--- config.mk ---
export PLATFORM = ihp-sg13g2
export DESIGN_NAME = otter_ctrl_unit
export DESIGN_NICKNAME = d
export VERILOG_FILES = /design/src/rtl/otter_ctrl_pkg.sv /design/src/rtl/otter_ctrl_decoder.sv /design/src/rtl/otter_ctrl_unit.sv
export SDC_FILE = /design/constraint.sdc
export NUM_CORES = 1
export LEC_CHECK = 0
export ABC_CLOCK_PERIOD_IN_PS = 1900
export BUFFER_PORTS_ARGS = -buffer_cell sg13g2_buf_2
export CAP_MARGIN = 40
export CORE_AREA = 18 18 81 84
export CTS_CLUSTER_DIAMETER = 120
export CTS_CLUSTER_SIZE = 5
export DETAILED_ROUTE_END_ITERATION = 16
export DIE_AREA = 0 0 99 102
export GPL_TIMING_DRIVEN = 0
export MAX_ROUTING_LAYER = Metal4
export PLACE_DENSITY = 0.6
export SYNTH_ARGS = -nofsm -noshare
export SYNTH_HDL_FRONTEND = slang
export SYNTH_SLANG_ARGS = --single-unit
--- constraint.sdc ---
create_clock -name CLK -period 1.9 [get_ports CLK]
set_input_delay 0.475 -clock CLK [delete_from_list [all_inputs] [get_ports CLK]]
set_output_delay 0.475 -clock CLK [all_outputs]
set_load 0.01 [all_outputs]
--- src/rtl/otter_ctrl_pkg.sv ---
// Shared types and constants for the Otter multi-cycle control unit.
// Optional interrupt support is enabled by defining OTTER_CTRL_INTR_EN.
package otter_ctrl_pkg;

   typedef enum logic [6:0] {
      OPC_LUI    = 7'b0110111,
      OPC_AUIPC  = 7'b0010111,
      OPC_JAL    = 7'b1101111,
      OPC_JALR   = 7'b1100111,
      OPC_BRANCH = 7'b1100011,
      OPC_LOAD   = 7'b0000011,
      OPC_STORE  = 7'b0100011,
      OPC_IMM    = 7'b0010011,
      OPC_OP     = 7'b0110011,
      OPC_SYSTEM = 7'b1110011
   } opcode_t;

   typedef enum logic [2:0] {
      ST_INIT  = 3'd0,
      ST_FETCH = 3'd1,
      ST_EXEC  = 3'd2,
      ST_WB    = 3'd3
`ifdef OTTER_CTRL_INTR_EN
      ,
      ST_INTR  = 3'd4
`endif
   } state_t;

   localparam logic [3:0] ALU_ADD  = 4'b0000;
   localparam logic [3:0] ALU_SUB  = 4'b1000;
   localparam logic [3:0] ALU_SLL  = 4'b0001;
   localparam logic [3:0] ALU_SLT  = 4'b0010;
   localparam logic [3:0] ALU_SLTU = 4'b0011;
   localparam logic [3:0] ALU_XOR  = 4'b0100;
   localparam logic [3:0] ALU_SRL  = 4'b0101;
   localparam logic [3:0] ALU_SRA  = 4'b1101;
   localparam logic [3:0] ALU_OR   = 4'b0110;
   localparam logic [3:0] ALU_AND  = 4'b0111;
   localparam logic [3:0] ALU_LUI  = 4'b1001;

   localparam logic       SRCA_RS1  = 1'b0;
   localparam logic       SRCA_UIMM = 1'b1;

   localparam logic [1:0] SRCB_RS2  = 2'd0;
   localparam logic [1:0] SRCB_IIMM = 2'd1;
   localparam logic [1:0] SRCB_SIMM = 2'd2;
   localparam logic [1:0] SRCB_PC   = 2'd3;

   localparam logic [2:0] PCSRC_PLUS4  = 3'd0;
   localparam logic [2:0] PCSRC_JALR   = 3'd1;
   localparam logic [2:0] PCSRC_BRANCH = 3'd2;
   localparam logic [2:0] PCSRC_JAL    = 3'd3;
   localparam logic [2:0] PCSRC_MTVEC  = 3'd4;
   localparam logic [2:0] PCSRC_MEPC   = 3'd5;

   localparam logic [1:0] WRSEL_PC4 = 2'd0;
   localparam logic [1:0] WRSEL_CSR = 2'd1;
   localparam logic [1:0] WRSEL_MEM = 2'd2;
   localparam logic [1:0] WRSEL_ALU = 2'd3;

   // Everything the decoder produces for one instruction in ST_EXEC.
   typedef struct packed {
      logic       pc_we;
      logic       rf_we;
      logic       mem_rden2;
      logic       mem_we2;
      logic [3:0] alu_fun;
      logic       alu_srca;
      logic [1:0] alu_srcb;
      logic [2:0] pc_source;
      logic [1:0] rf_wr_sel;
      logic       is_load;
`ifdef OTTER_CTRL_INTR_EN
      logic       mret_exec;
`endif
   } ctrl_t;

   // Resolve a branch from funct3 and the comparator flags; 010/011 never take.
   function automatic logic branch_taken(input logic [2:0] funct3, input logic eq,
                                         input logic lt, input logic ltu);
      case (funct3)
         3'b000:  return eq;
         3'b001:  return !eq;
         3'b100:  return lt;
         3'b101:  return !lt;
         3'b110:  return ltu;
         3'b111:  return !ltu;
         default: return 1'b0;
      endcase
   endfunction

endpackage

--- src/rtl/otter_ctrl_decoder.sv ---
// Combinational instruction decoder: IR plus branch flags to EXEC-state controls.
// OTTER_CTRL_INTR_EN adds mret and CSRRW decode; otherwise SYSTEM is a NOP.
module otter_ctrl_decoder
   import otter_ctrl_pkg::*;
(
   input  logic [31:0] ir,
   input  logic        br_eq,
   input  logic        br_lt,
   input  logic        br_ltu,
   output ctrl_t       ctrl
);

   opcode_t    opcode;
   logic [2:0] funct3;

   assign opcode = opcode_t'(ir[6:0]);
   assign funct3 = ir[14:12];

`ifdef OTTER_CTRL_INTR_EN
   logic unused_ir;
   assign unused_ir = ^{ir[19:15], ir[11:7]};
`else
   logic unused_ir;
   assign unused_ir = ^{ir[31], ir[29:15], ir[11:7]};
`endif

   // Per-opcode decode; anything unrecognised falls through as a plain PC+4 NOP.
   always_comb begin
      ctrl           = '0;
      ctrl.pc_we     = 1'b1;
      ctrl.alu_fun   = ALU_ADD;
      ctrl.pc_source = PCSRC_PLUS4;
      case (opcode)
         OPC_OP: begin
            ctrl.alu_fun   = {ir[30], funct3};
            ctrl.alu_srcb  = SRCB_RS2;
            ctrl.rf_we     = 1'b1;
            ctrl.rf_wr_sel = WRSEL_ALU;
         end
         OPC_IMM: begin
            ctrl.alu_fun   = {(funct3 == 3'b101) ? ir[30] : 1'b0, funct3};
            ctrl.alu_srcb  = SRCB_IIMM;
            ctrl.rf_we     = 1'b1;
            ctrl.rf_wr_sel = WRSEL_ALU;
         end
         OPC_LUI: begin
            ctrl.alu_fun   = ALU_LUI;
            ctrl.alu_srca  = SRCA_UIMM;
            ctrl.rf_we     = 1'b1;
            ctrl.rf_wr_sel = WRSEL_ALU;
         end
         OPC_AUIPC: begin
            ctrl.alu_srca  = SRCA_UIMM;
            ctrl.alu_srcb  = SRCB_PC;
            ctrl.rf_we     = 1'b1;
            ctrl.rf_wr_sel = WRSEL_ALU;
         end
         OPC_JAL: begin
            ctrl.pc_source = PCSRC_JAL;
            ctrl.rf_we     = 1'b1;
            ctrl.rf_wr_sel = WRSEL_PC4;
         end
         OPC_JALR: begin
            ctrl.pc_source = PCSRC_JALR;
            ctrl.rf_we     = 1'b1;
            ctrl.rf_wr_sel = WRSEL_PC4;
         end
         OPC_LOAD: begin
            ctrl.alu_srcb  = SRCB_IIMM;
            ctrl.mem_rden2 = 1'b1;
            ctrl.pc_we     = 1'b0;
            ctrl.is_load   = 1'b1;
         end
         OPC_STORE: begin
            ctrl.alu_srcb  = SRCB_SIMM;
            ctrl.mem_we2   = 1'b1;
         end
         OPC_BRANCH: begin
            ctrl.pc_source = branch_taken(funct3, br_eq, br_lt, br_ltu) ?
                             PCSRC_BRANCH : PCSRC_PLUS4;
         end
`ifdef OTTER_CTRL_INTR_EN
         OPC_SYSTEM: begin
            if (funct3 == 3'b000 && ir[31:20] == 12'h302) begin
               ctrl.pc_source = PCSRC_MEPC;
               ctrl.mret_exec = 1'b1;
            end else if (funct3 == 3'b001) begin
               ctrl.rf_we     = 1'b1;
               ctrl.rf_wr_sel = WRSEL_CSR;
            end
         end
`endif
         default: ;
      endcase
   end

endmodule

--- src/rtl/otter_ctrl_unit.sv ---
// Otter multi-cycle control unit: INIT/FETCH/EXEC/WB sequencer with state gating.
// Define OTTER_CTRL_INTR_EN to add interrupt entry (ST_INTR) and mret/CSRRW support.
module otter_ctrl_unit
   import otter_ctrl_pkg::*;
#(
   parameter int RESET_INIT_CYCLES = 1
) (
   input  logic        CLK,
   input  logic        RST,
   input  logic [31:0] IR,
   input  logic        BR_EQ,
   input  logic        BR_LT,
   input  logic        BR_LTU,
`ifdef OTTER_CTRL_INTR_EN
   input  logic        INTR,
   input  logic        CSR_MIE,
   output logic        INT_TAKEN,
   output logic        MRET_EXEC,
`endif
   output logic        PC_WE,
   output logic        RF_WE,
   output logic        MEM_RDEN1,
   output logic        MEM_RDEN2,
   output logic        MEM_WE2,
   output logic [3:0]  ALU_FUN,
   output logic        ALU_SRCA,
   output logic [1:0]  ALU_SRCB,
   output logic [2:0]  PC_SOURCE,
   output logic [1:0]  RF_WR_SEL
);

   state_t     state_q, state_d;
   logic [3:0] cnt_q, cnt_d;
   ctrl_t      dec;
   logic       go_intr;

   otter_ctrl_decoder u_decoder (
      .ir     (IR),
      .br_eq  (BR_EQ),
      .br_lt  (BR_LT),
      .br_ltu (BR_LTU),
      .ctrl   (dec)
   );

`ifdef OTTER_CTRL_INTR_EN
   assign go_intr = INTR && CSR_MIE;
`else
   assign go_intr = 1'b0;
`endif

   // Next-state and INIT hold counter; a pending interrupt diverts the return to FETCH.
   always_comb begin
      state_d = state_q;
      cnt_d   = cnt_q;
      case (state_q)
         ST_INIT: begin
            if (cnt_q == 4'(RESET_INIT_CYCLES - 1)) begin
               state_d = ST_FETCH;
               cnt_d   = 4'd0;
            end else begin
               cnt_d = cnt_q + 4'd1;
            end
         end
         ST_FETCH: state_d = ST_EXEC;
         ST_EXEC: begin
            if (dec.is_load) begin
               state_d = ST_WB;
            end else begin
`ifdef OTTER_CTRL_INTR_EN
               state_d = go_intr ? ST_INTR : ST_FETCH;
`else
               state_d = ST_FETCH;
`endif
            end
         end
         ST_WB: begin
`ifdef OTTER_CTRL_INTR_EN
            state_d = go_intr ? ST_INTR : ST_FETCH;
`else
            state_d = ST_FETCH;
`endif
         end
`ifdef OTTER_CTRL_INTR_EN
         ST_INTR: state_d = ST_FETCH;
`endif
         default: state_d = ST_INIT;
      endcase
   end

   // State register; reset parks the FSM in INIT with a cleared counter.
   always_ff @(posedge CLK) begin
      if (RST) begin
         state_q <= ST_INIT;
         cnt_q   <= 4'd0;
      end else begin
         state_q <= state_d;
         cnt_q   <= cnt_d;
      end
   end

   // Output gating by state; RST forces everything low so an aborted WB never writes.
   always_comb begin
      PC_WE     = 1'b0;
      RF_WE     = 1'b0;
      MEM_RDEN1 = 1'b0;
      MEM_RDEN2 = 1'b0;
      MEM_WE2   = 1'b0;
      ALU_FUN   = ALU_ADD;
      ALU_SRCA  = SRCA_RS1;
      ALU_SRCB  = SRCB_RS2;
      PC_SOURCE = PCSRC_PLUS4;
      RF_WR_SEL = WRSEL_PC4;
`ifdef OTTER_CTRL_INTR_EN
      INT_TAKEN = 1'b0;
      MRET_EXEC = 1'b0;
`endif
      if (!RST) begin
         case (state_q)
            ST_FETCH: MEM_RDEN1 = 1'b1;
            ST_EXEC: begin
               PC_WE     = dec.pc_we;
               RF_WE     = dec.rf_we;
               MEM_RDEN2 = dec.mem_rden2;
               MEM_WE2   = dec.mem_we2;
               ALU_FUN   = dec.alu_fun;
               ALU_SRCA  = dec.alu_srca;
               ALU_SRCB  = dec.alu_srcb;
               PC_SOURCE = dec.pc_source;
               RF_WR_SEL = dec.rf_wr_sel;
`ifdef OTTER_CTRL_INTR_EN
               MRET_EXEC = dec.mret_exec;
`endif
            end
            ST_WB: begin
               RF_WE     = 1'b1;
               RF_WR_SEL = WRSEL_MEM;
               PC_WE     = 1'b1;
               PC_SOURCE = PCSRC_PLUS4;
            end
`ifdef OTTER_CTRL_INTR_EN
            ST_INTR: begin
               INT_TAKEN = 1'b1;
               PC_WE     = 1'b1;
               PC_SOURCE = PCSRC_MTVEC;
            end
`endif
            default: ;
         endcase
      end
   end

endmodule

Yosys cells after proc, flatten, opt, wreduce, memory -nomap -nowiden

Cells that the tools add are included.

Add/sub/neg operators: 1
Eq/ne operators: 18
Muxes and demuxes: 37
Reductions and logical operators: 10

Operator list:

| cell                  | number |
|---|---|
| $eq A7 B6 Y1 const B  | 3 |
| $eq A7 B7 Y1 const B  | 3 |
| $mux W1               | 17 |
| $eq A7 B5 Y1 const B  | 2 |
| $eq A3 B3 Y1 const B  | 4 |
| $mux W2               | 6 |
| $mux W4               | 3 |
| $pmux W3 S4           | 1 |
| $pmux W4 S3           | 1 |
| $mux W3               | 3 |
| $pmux W3 S3           | 1 |
| $eq A7 B2 Y1 const B  | 1 |
| $eq A3 B1 Y1 const B  | 2 |
| $eq A3 B2 Y1 const B  | 2 |
| $logic_not A3 Y1      | 2 |
| $pmux W1 S6           | 1 |
| $pmux W2 S3           | 1 |
| $reduce_or A6 Y1      | 1 |
| $add A4 B1 Y4 const B | 1 |
| $logic_not A4 Y1      | 1 |
| $pmux W1 S2           | 2 |
| $pmux W2 S2           | 1 |
| $reduce_or A2 Y1      | 2 |
| $reduce_or A4 Y1      | 1 |
| 2 further kinds       | 4 |

Flip-flop bits (word level): 7
Bits of input ports: 37
Output and inout port bits: 17
Logic and storage cells: 68

Depth between registers and ports, before layout

Gate-level depths: netlist (run 1).

Word-level depth: 7
Mapped depth: 5
Gate-level depth less buffers: 5

Cells and area by module

From an unflattened synthesis (run 1), not the netlist that was laid out.

Cells, all modules: 98
Area, all modules: 1,210.2 um^2

By module, submodules not included:

| module             | times used | cells an instance | area an instance (um^2) | seq. area each (um^2) |
|---|---|---|---|---|
| otter_ctrl_unit    | 1          | 53                | 749.3                   | 293.9 |
| otter_ctrl_decoder | 1          | 45                | 460.8                   | 0.0 |

Worst setup path before layout (run 1)

No wires, ideal clock.

Kind: input port to output port
From: input IR[3]
To: output ALU_FUN[1]
Arrival time: 1.011 ns
Data required time: 1.425 ns
Path slack: 0.414 ns
Stages: 5
Path buffers: 0
Cell sequence: nand3b_1 nor3_2 nand2_2 inv_2 and3_1

Longest elaborated chain between the ends: 4
Elaborated cells between the ends (all ways): 6
Classes of those cells: eq/ne (3); mux (3)

RTL lines:

| element                                             | line                     | RTL |
|---|---|---|
| from (decl)                                         | otter_ctrl_unit.sv:10    | `input logic [31:0] IR,` |
| $eq A7 B6 Y1 / $eq A7 B5 Y1 (equally long branches) | otter_ctrl_decoder.sv:33 | `case (opcode)` |
| $pmux W4 S3 (*)                                     | otter_ctrl_decoder.sv:33 |  |
| $mux W4 (*)                                         | otter_ctrl_unit.sv:118   | `case (state_q)` |
| $mux W4 (*)                                         | otter_ctrl_unit.sv:117   | `if (!RST) begin` |
| to (decl)                                           | otter_ctrl_unit.sv:25    | `output logic [3:0] ALU_FUN,` |

Mark *: on every way between the ends. The rest lies on a longest branch, timed or not.

Worst setup path in the final report (run 1)

Same ends and word-level chain as after synthesis.

==> key figures, run 1 <==
Status
  – Run status: complete, no violations

Cells and area
  – Layout net count: 156
  – Most frequent cells in the layout: buf_2, nor2_1
  – Area occupied by multi-input gates: about 640 sq um
  – Layout fillers: ~280
  – Antenna diodes: 0
  – Area grow syn2layout: 34.8%
  – Most common cell after layout, fill and taps aside: buf_2
  – Reg area: 294 sq um
  – Fraction of layout cells with a size suffix above 1: 0.342
  – Final core area utilization: 0.333

Clock network
  – Skew-Pair Late Insertion Delay: between 0.1 and 0.15 ns
  – CTS tree: built
  – H-tree depth: 1
  – CTS Hold Bufs: 0
  – Clk pin slew, worst setup/hold paths: roughly 0.040 ns
  – CTS resizes: 0
  – Sink Count: 6
  – Post-CTS setup buffers: 0
  – Root Driver: buf_2
  – Num CTS Buffers: 3
  – Clock Tree Buf Depth: 2

Global route
  – Initial antenna violation count: 0
  – Largest net degree at the start of global routing: 9
  – First-pass GRT wire length: roughly 3800 um
  – GRT Overall Usage: 0.0462
  – Vias in the first global route: 624
  – Total congestion overflow: 0

Yosys
  – Seq cells post-synth: 6
  – Cells after Synth: 78
  – Synth Warn #: 1
  – Mapped Area: approximately 1000 sq um
  – Syn Area/Cell: roughly 13 sq um
  – Synth cell types: 29
  – Share of the yosys chip area belonging to registers: 0.297

Power
  – PwrDens: around 210 nW/um^2
  – Pleak: 171 nW
  – Maximum VDD drop: a little over 0.0008 V

Critical path
  – Crit end category: output pin
  – Critical path type: input pin to output pin
  – Worst r2r src: state_q[0]$_SDFFE_PP0P_
  – Required time worst endpoint: 1.42 ns
  – Reg2reg setup slack: between 1 and 1.5 ns
  – Worst R2R End: cnt_q[3]$_SDFFE_PP0P_
  – Crit path launch type: input pin
  – CP Data Arrival Time: roughly 1.2 ns
  – Crit Path Max Fanout: 4
  – FF-to-FF path depth: 4

Timing
  – RSZ-0062 raised after global routing: false
  – Worst slew pin tran: 0.198 ns
  – Worst slew margin: 0.921
  – Final setup fails: 0
  – Max-fanout violation count: 0
  – Max Clock Skew: about 0.0023 ns
  – Fin crit share: 0.890
  – Final Max Slew Viols: 0
  – Setup TNS: 0 ns
  – Fmax: 0.591 GHz
  – Final hold violation count: 0
  – Crit path time final: between 1.5 and 2 ns

Floorplan
  – Core area: 4010 sq um
  – Total Die Area: between 10000 and 15000 sq um
  – Row count: 17
  – Overall die height: just over 100 um
  – Starting Density: 0.247
  – I/O Pins: 54
  – Die width: a little under 100 um
  – Tap Count: 0

Min path
  – Hold path endpoint: cnt_q[3]$_SDFFE_PP0P_
  – Min-delay worst type: flip-flop to flip-flop
  – Hold path start: cnt_q[3]$_SDFFE_PP0P_
  – Hold path depth: 2

Flow run
  – MaxCap Viol Count: 0

Detailed routing
  – Vias/cell: 5.09
  – WL Metal3: between 800 and 900 um
  – 1st-iter DRT viols: 22
  – DR vias: slightly below 600
  – Wire length on Metal4: 22 um
  – Avg WL per Cell: roughly 20 um
  – First-pass DRT Iterations: 4
  – WL Metal2: approximately 1500 um
  – DR DRC count: 0
  – Antenna Violating Nets Remaining: 0
  – Drt total wl: 2340 um

Placed design
  – Routability Congestion: about 0.63
  – Post-DP HPWL: around 2100 um
  – IO Port Bufs: 31
==> per-stage QoR <==
| stage | std cells | hold slack (ns) | cell area [sq um] | total power [W] | worst slack (ns) |
|---|---|---|---|---|---|
| 2_1_floorplan | 83 | 0.307 | 1030 | 0.000201 | 0.414 |
| 3_5_place_dp | 114 | 0.332 | 1310 | 0.000223 | 0.205 |
| 6_report | 117 | 0.343 | 1340 | 0.000278 | 0.208 |
| 3_3_place_gp | 114 | 0.328 | 1310 | 0.000222 | 0.220 |
| 5_1_grt | 117 | 0.356 | 1340 | 0.000291 | 0.128 |
| 4_1_cts | 117 | 0.347 | 1340 | 0.000280 | 0.200 |
==> layout make-up <==
class                   count  area share
plain buffers               1     0.00543
clock buffers               3      0.0204
inverters                   7      0.0299
multi-input cells          62       0.476
flip-flops and latches      6       0.220
tie cells                   7      0.0380
repair buffers             31       0.211
==> cells by family (layout without fill, tap and decap cells) <==
family,Yosys count,count (layout),share of synthesized area
compound gates,11,11,0.112
buf+inv,8,42,0.0476
flops,6,6,0.297
simple gates,45,45,0.441
other cells,2,7,0.0147
xor+xnor,6,6,0.0879
==> worst max-delay path by stage <==
stage	slack, ns	from	to
detailed placement	0.20	IR[3]	ALU_FUN[1]
global placement	0.22	IR[3]	ALU_FUN[1]
floorplan	0.41	IR[3]	ALU_FUN[1]
global route	0.13	IR[3]	ALU_FUN[1]
finish	0.21	IR[3]	ALU_FUN[1]
CTS	0.20	IR[3]	ALU_FUN[1]
==> registers in the layout (all words and copies together) (netlist names) <==
signal,flops
cnt_q,4
state_q,2
==> Yosys cell counts <==
library cell  number  area share
buf_1              1      0.0073
nand2b_1           2       0.018
and2_1             1      0.0092
a21oi_1            6       0.055
or2_1              1      0.0092
nand4_1            2       0.022
inv_2              1      0.0073
nand3b_1           2       0.026
xor2_1             6       0.088
tiehi              1      0.0073
o21ai_1            2       0.018
nor2_2             1       0.011
nand2_2            1       0.011
nor3_2             2       0.033
nand2b_2           1       0.015
nand3_1            3       0.027
nor4_1             1       0.011
nor2b_1            4       0.037
tielo              1      0.0073
nor3_1             4       0.037
or4_1              1       0.015
a221oi_1           1       0.015
nor2_1            13       0.095
inv_1              6       0.033
dfrbpq_1           6        0.30
a22oi_1            1       0.011
nand2_1            2       0.015
and3_1             4       0.051
a21o_1             1       0.013
==> layer usage <==
metal / global-route usage / vias to the layer above / part of all wire
Metal1: - / 339 / -
Metal2: 0.0940 / 251 / 0.62
Metal3: 0.0450 / 6 / 0.37
Metal4: 0 / 0 / 0.0094
Metal5: - / - / 0
==> critical path, stage by stage <==
cell      delay (ns)
buf_2           0.06
nand3b_1        0.19
nor3_2          0.13
nand2_2         0.11
inv_2           0.05
and3_1          0.12
buf_2           0.08
==> report_power, final <==
group          total (W)  internal [W]  switching (W)
Sequential      0.000177      0.000174     0.00000341
Combinational  0.0000442     0.0000207      0.0000235
Clock          0.0000567     0.0000309      0.0000256
No activity file was read; power rests on OpenSTA's default activity.
==> run 2, diff against run 1 <==
--- a/config.mk
+++ b/config.mk
@@ -15,7 +15,7 @@
 export DIE_AREA = 0 0 99 102
 export GPL_TIMING_DRIVEN = 0
 export MAX_ROUTING_LAYER = Metal4
-export PLACE_DENSITY = 0.6
+export PLACE_DENSITY = 0.63
 export SYNTH_ARGS = -nofsm -noshare
 export SYNTH_HDL_FRONTEND = slang
 export SYNTH_SLANG_ARGS = --single-unit
==> run 2 against run 1 <==
  * Global-route usage rose by 0.072 points
  * Combinational power fell by 0.9%
  * Largest power group unchanged
  * Largest cell class unchanged
  * Hold slack got worse by 0.012 ns
  * Cell area did not move
  * Via count rose by 1.3%
  * Clock-buffer cell count did not move
  * Register-to-register slack barely moved
  * Fmax fell by 0.29%
  * Critical path depth did not move
  * First-iteration DRC count fell by 4.5%
==> key figures, run 2 (synthesis gave the netlist of run 1 again) <==
Global route
  – Largest net degree at the start of global routing: 9
  – Vias in the first global route: roughly 630
  – Total congestion overflow: 0
  – Initial antenna violation count: 0
  – GRT Overall Usage: 0.0469
  – First-pass GRT wire length: approximately 3800 um

Clock network
  – Skew-Pair Late Insertion Delay: roughly 0.14 ns
  – H-tree depth: 1
  – Sink Count: 6
  – Clock Tree Buf Depth: 2
  – Clk pin slew, worst setup/hold paths: 0.04 ns
  – Num CTS Buffers: 3
  – Post-CTS setup buffers: 0
  – CTS resizes: 0
  – Root Driver: buf_2
  – CTS tree: built
  – CTS Hold Bufs: 0

Placed design
  – Routability Congestion: 0.655
  – IO Port Bufs: 31
  – Worst slack, placed: 0.211 ns
  – Post-DP HPWL: just over 2000 um
  – Placed cell area: between 1000 and 1500 sq um

Critical path
  – Slowest CP cell: nand3b_1
  – CP delay by family, top: simple AND/OR/NAND/NOR gates
  – Crit Path Max Fanout: 4
  – Crit path launch type: input pin
  – Worst-path cell chain: buf_2 > nand3b_1 > nor3_2 > nand2_2 > inv_2 > and3_1 > buf_2
  – CP Data Arrival Time: roughly 1.2 ns
  – Max stage delay on crit path: between 0.15 and 0.2 ns
  – Critical path type: input pin to output pin
  – FF-to-FF path depth: 4
  – WP depth: 7
  – Crit end category: output pin
  – Most frequent CP cell: buf_2
  – Required time worst endpoint: about 1.4 ns
  – Worst Path Buf+Inv: 3

Floorplan
  – I/O Pins: 54
  – Starting Density: 0.247
  – Tap Count: 0
  – Core area: 4010 sq um
  – Overall die height: between 100 and 150 um
  – Die width: a little under 100 um
  – Total Die Area: ~10000 sq um
  – Row count: 17

Power
  – PwrDens: roughly 210 nW/um^2
  – Maximum VDD drop: 0.00102 V
  – Pleak: 171 nW

Cells and area
  – Area grow syn2layout: 34.8%
  – Most frequent cells in the layout: buf_2, nor2_1
  – Most common cell after layout, fill and taps aside: buf_2
  – Max reg flops: 4
  – Biggest regs: cnt_q (4), state_q (2)
  – Reg area: 294 sq um
  – Reg with most FFs: cnt_q
  – Layout fillers: between 200 and 300
  – Area occupied by multi-input gates: approximately 640 sq um
  – Post-route cell area: 1340 sq um
  – Fraction of layout cells with a size suffix above 1: 0.342
  – Antenna diodes: 0
  – Layout net count: approximately 160

Timing
  – Worst slew margin: 0.914
  – Setup TNS: 0 ns
  – Crit path time final: 1.70 ns
  – Fmax: between 0.5 and 0.6 GHz
  – Final hold violation count: 0
  – Max Clock Skew: 0.00282 ns
  – Setup ws final: about 0.2 ns
  – Worst slew pin tran: around 0.22 ns
  – Fin crit share: 0.893
  – Max-fanout violation count: 0
  – RSZ-0062 raised after global routing: false
  – Final Max Slew Viols: 0
  – Final setup fails: 0

Detailed routing
  – DR DRC count: 0
  – DR vias: 604
  – Antenna Violating Nets Remaining: 0
  – First-pass DRT Iterations: 4
  – 1st-iter DRT viols: 21
  – Vias/cell: about 5.2
  – Drt total wl: about 2300 um
  – Avg WL per Cell: 19.7 um

Flow run
  – MaxCap Viol Count: 0

Min path
  – Hold path depth: 2
  – Min-delay worst type: flip-flop to flip-flop

Status
  – Run status: complete, no violations
## run 2: cell counts in the layout (fill, tap and decap cells not counted)
No cell type changed its count.
## run 2: stage by stage
stage | power (W) | hold slack [ns] | utilization | cells
2_1_floorplan | 0.000201 | 0.307 | - | 83
3_3_place_gp | 0.000222 | 0.326 | 0.326 | 114
3_5_place_dp | 0.000223 | 0.329 | 0.326 | 114
4_1_cts | 0.000282 | 0.340 | 0.333 | 117
5_1_grt | 0.000296 | 0.371 | 0.333 | 117
6_report | 0.000281 | 0.331 | 0.333 | 117
## run 2: layout make-up
cell class              count  area share
multi-input cells          62       0.476
tie cells                   7      0.0380
clock buffers               3      0.0204
repair buffers             31       0.211
flip-flops and latches      6       0.220
inverters                   7      0.0299
plain buffers               1     0.00543
## run 2: worst register-to-register path, stage delays in order, from the launching register on
cell and delay [ns]:
dfrbpq_1 0.25, nor2_1 0.14, nand4_1 0.16, xor2_1 0.12, nor2_1 0.05
## run 2: layer usage
layer   GRT usage  routed length (um)  vias up
Metal1          -                   -      338
Metal2      0.100                1480      264
Metal3     0.0420                 819        2
Metal4          0                   4        0
Metal5          -                   0        -
## run 2: path summary, 6_finish.rpt
path | from | end | slack [ns]
max | IR[3] | ALU_FUN[1] | 0.20
min reg2reg | cnt_q[3]$_SDFFE_PP0P_ | cnt_q[3]$_SDFFE_PP0P_ | 0.33
max reg2reg | state_q[0]$_SDFFE_PP0P_ | cnt_q[3]$_SDFFE_PP0P_ | 1.07
min | cnt_q[3]$_SDFFE_PP0P_ | cnt_q[3]$_SDFFE_PP0P_ | 0.33
## run 2: where the power goes
group	switching [W]	internal [W]
clock network	0.0000286	0.0000310
registers	0.00000351	0.000174
logic	0.0000231	0.0000207
total	0.0000551	0.000226
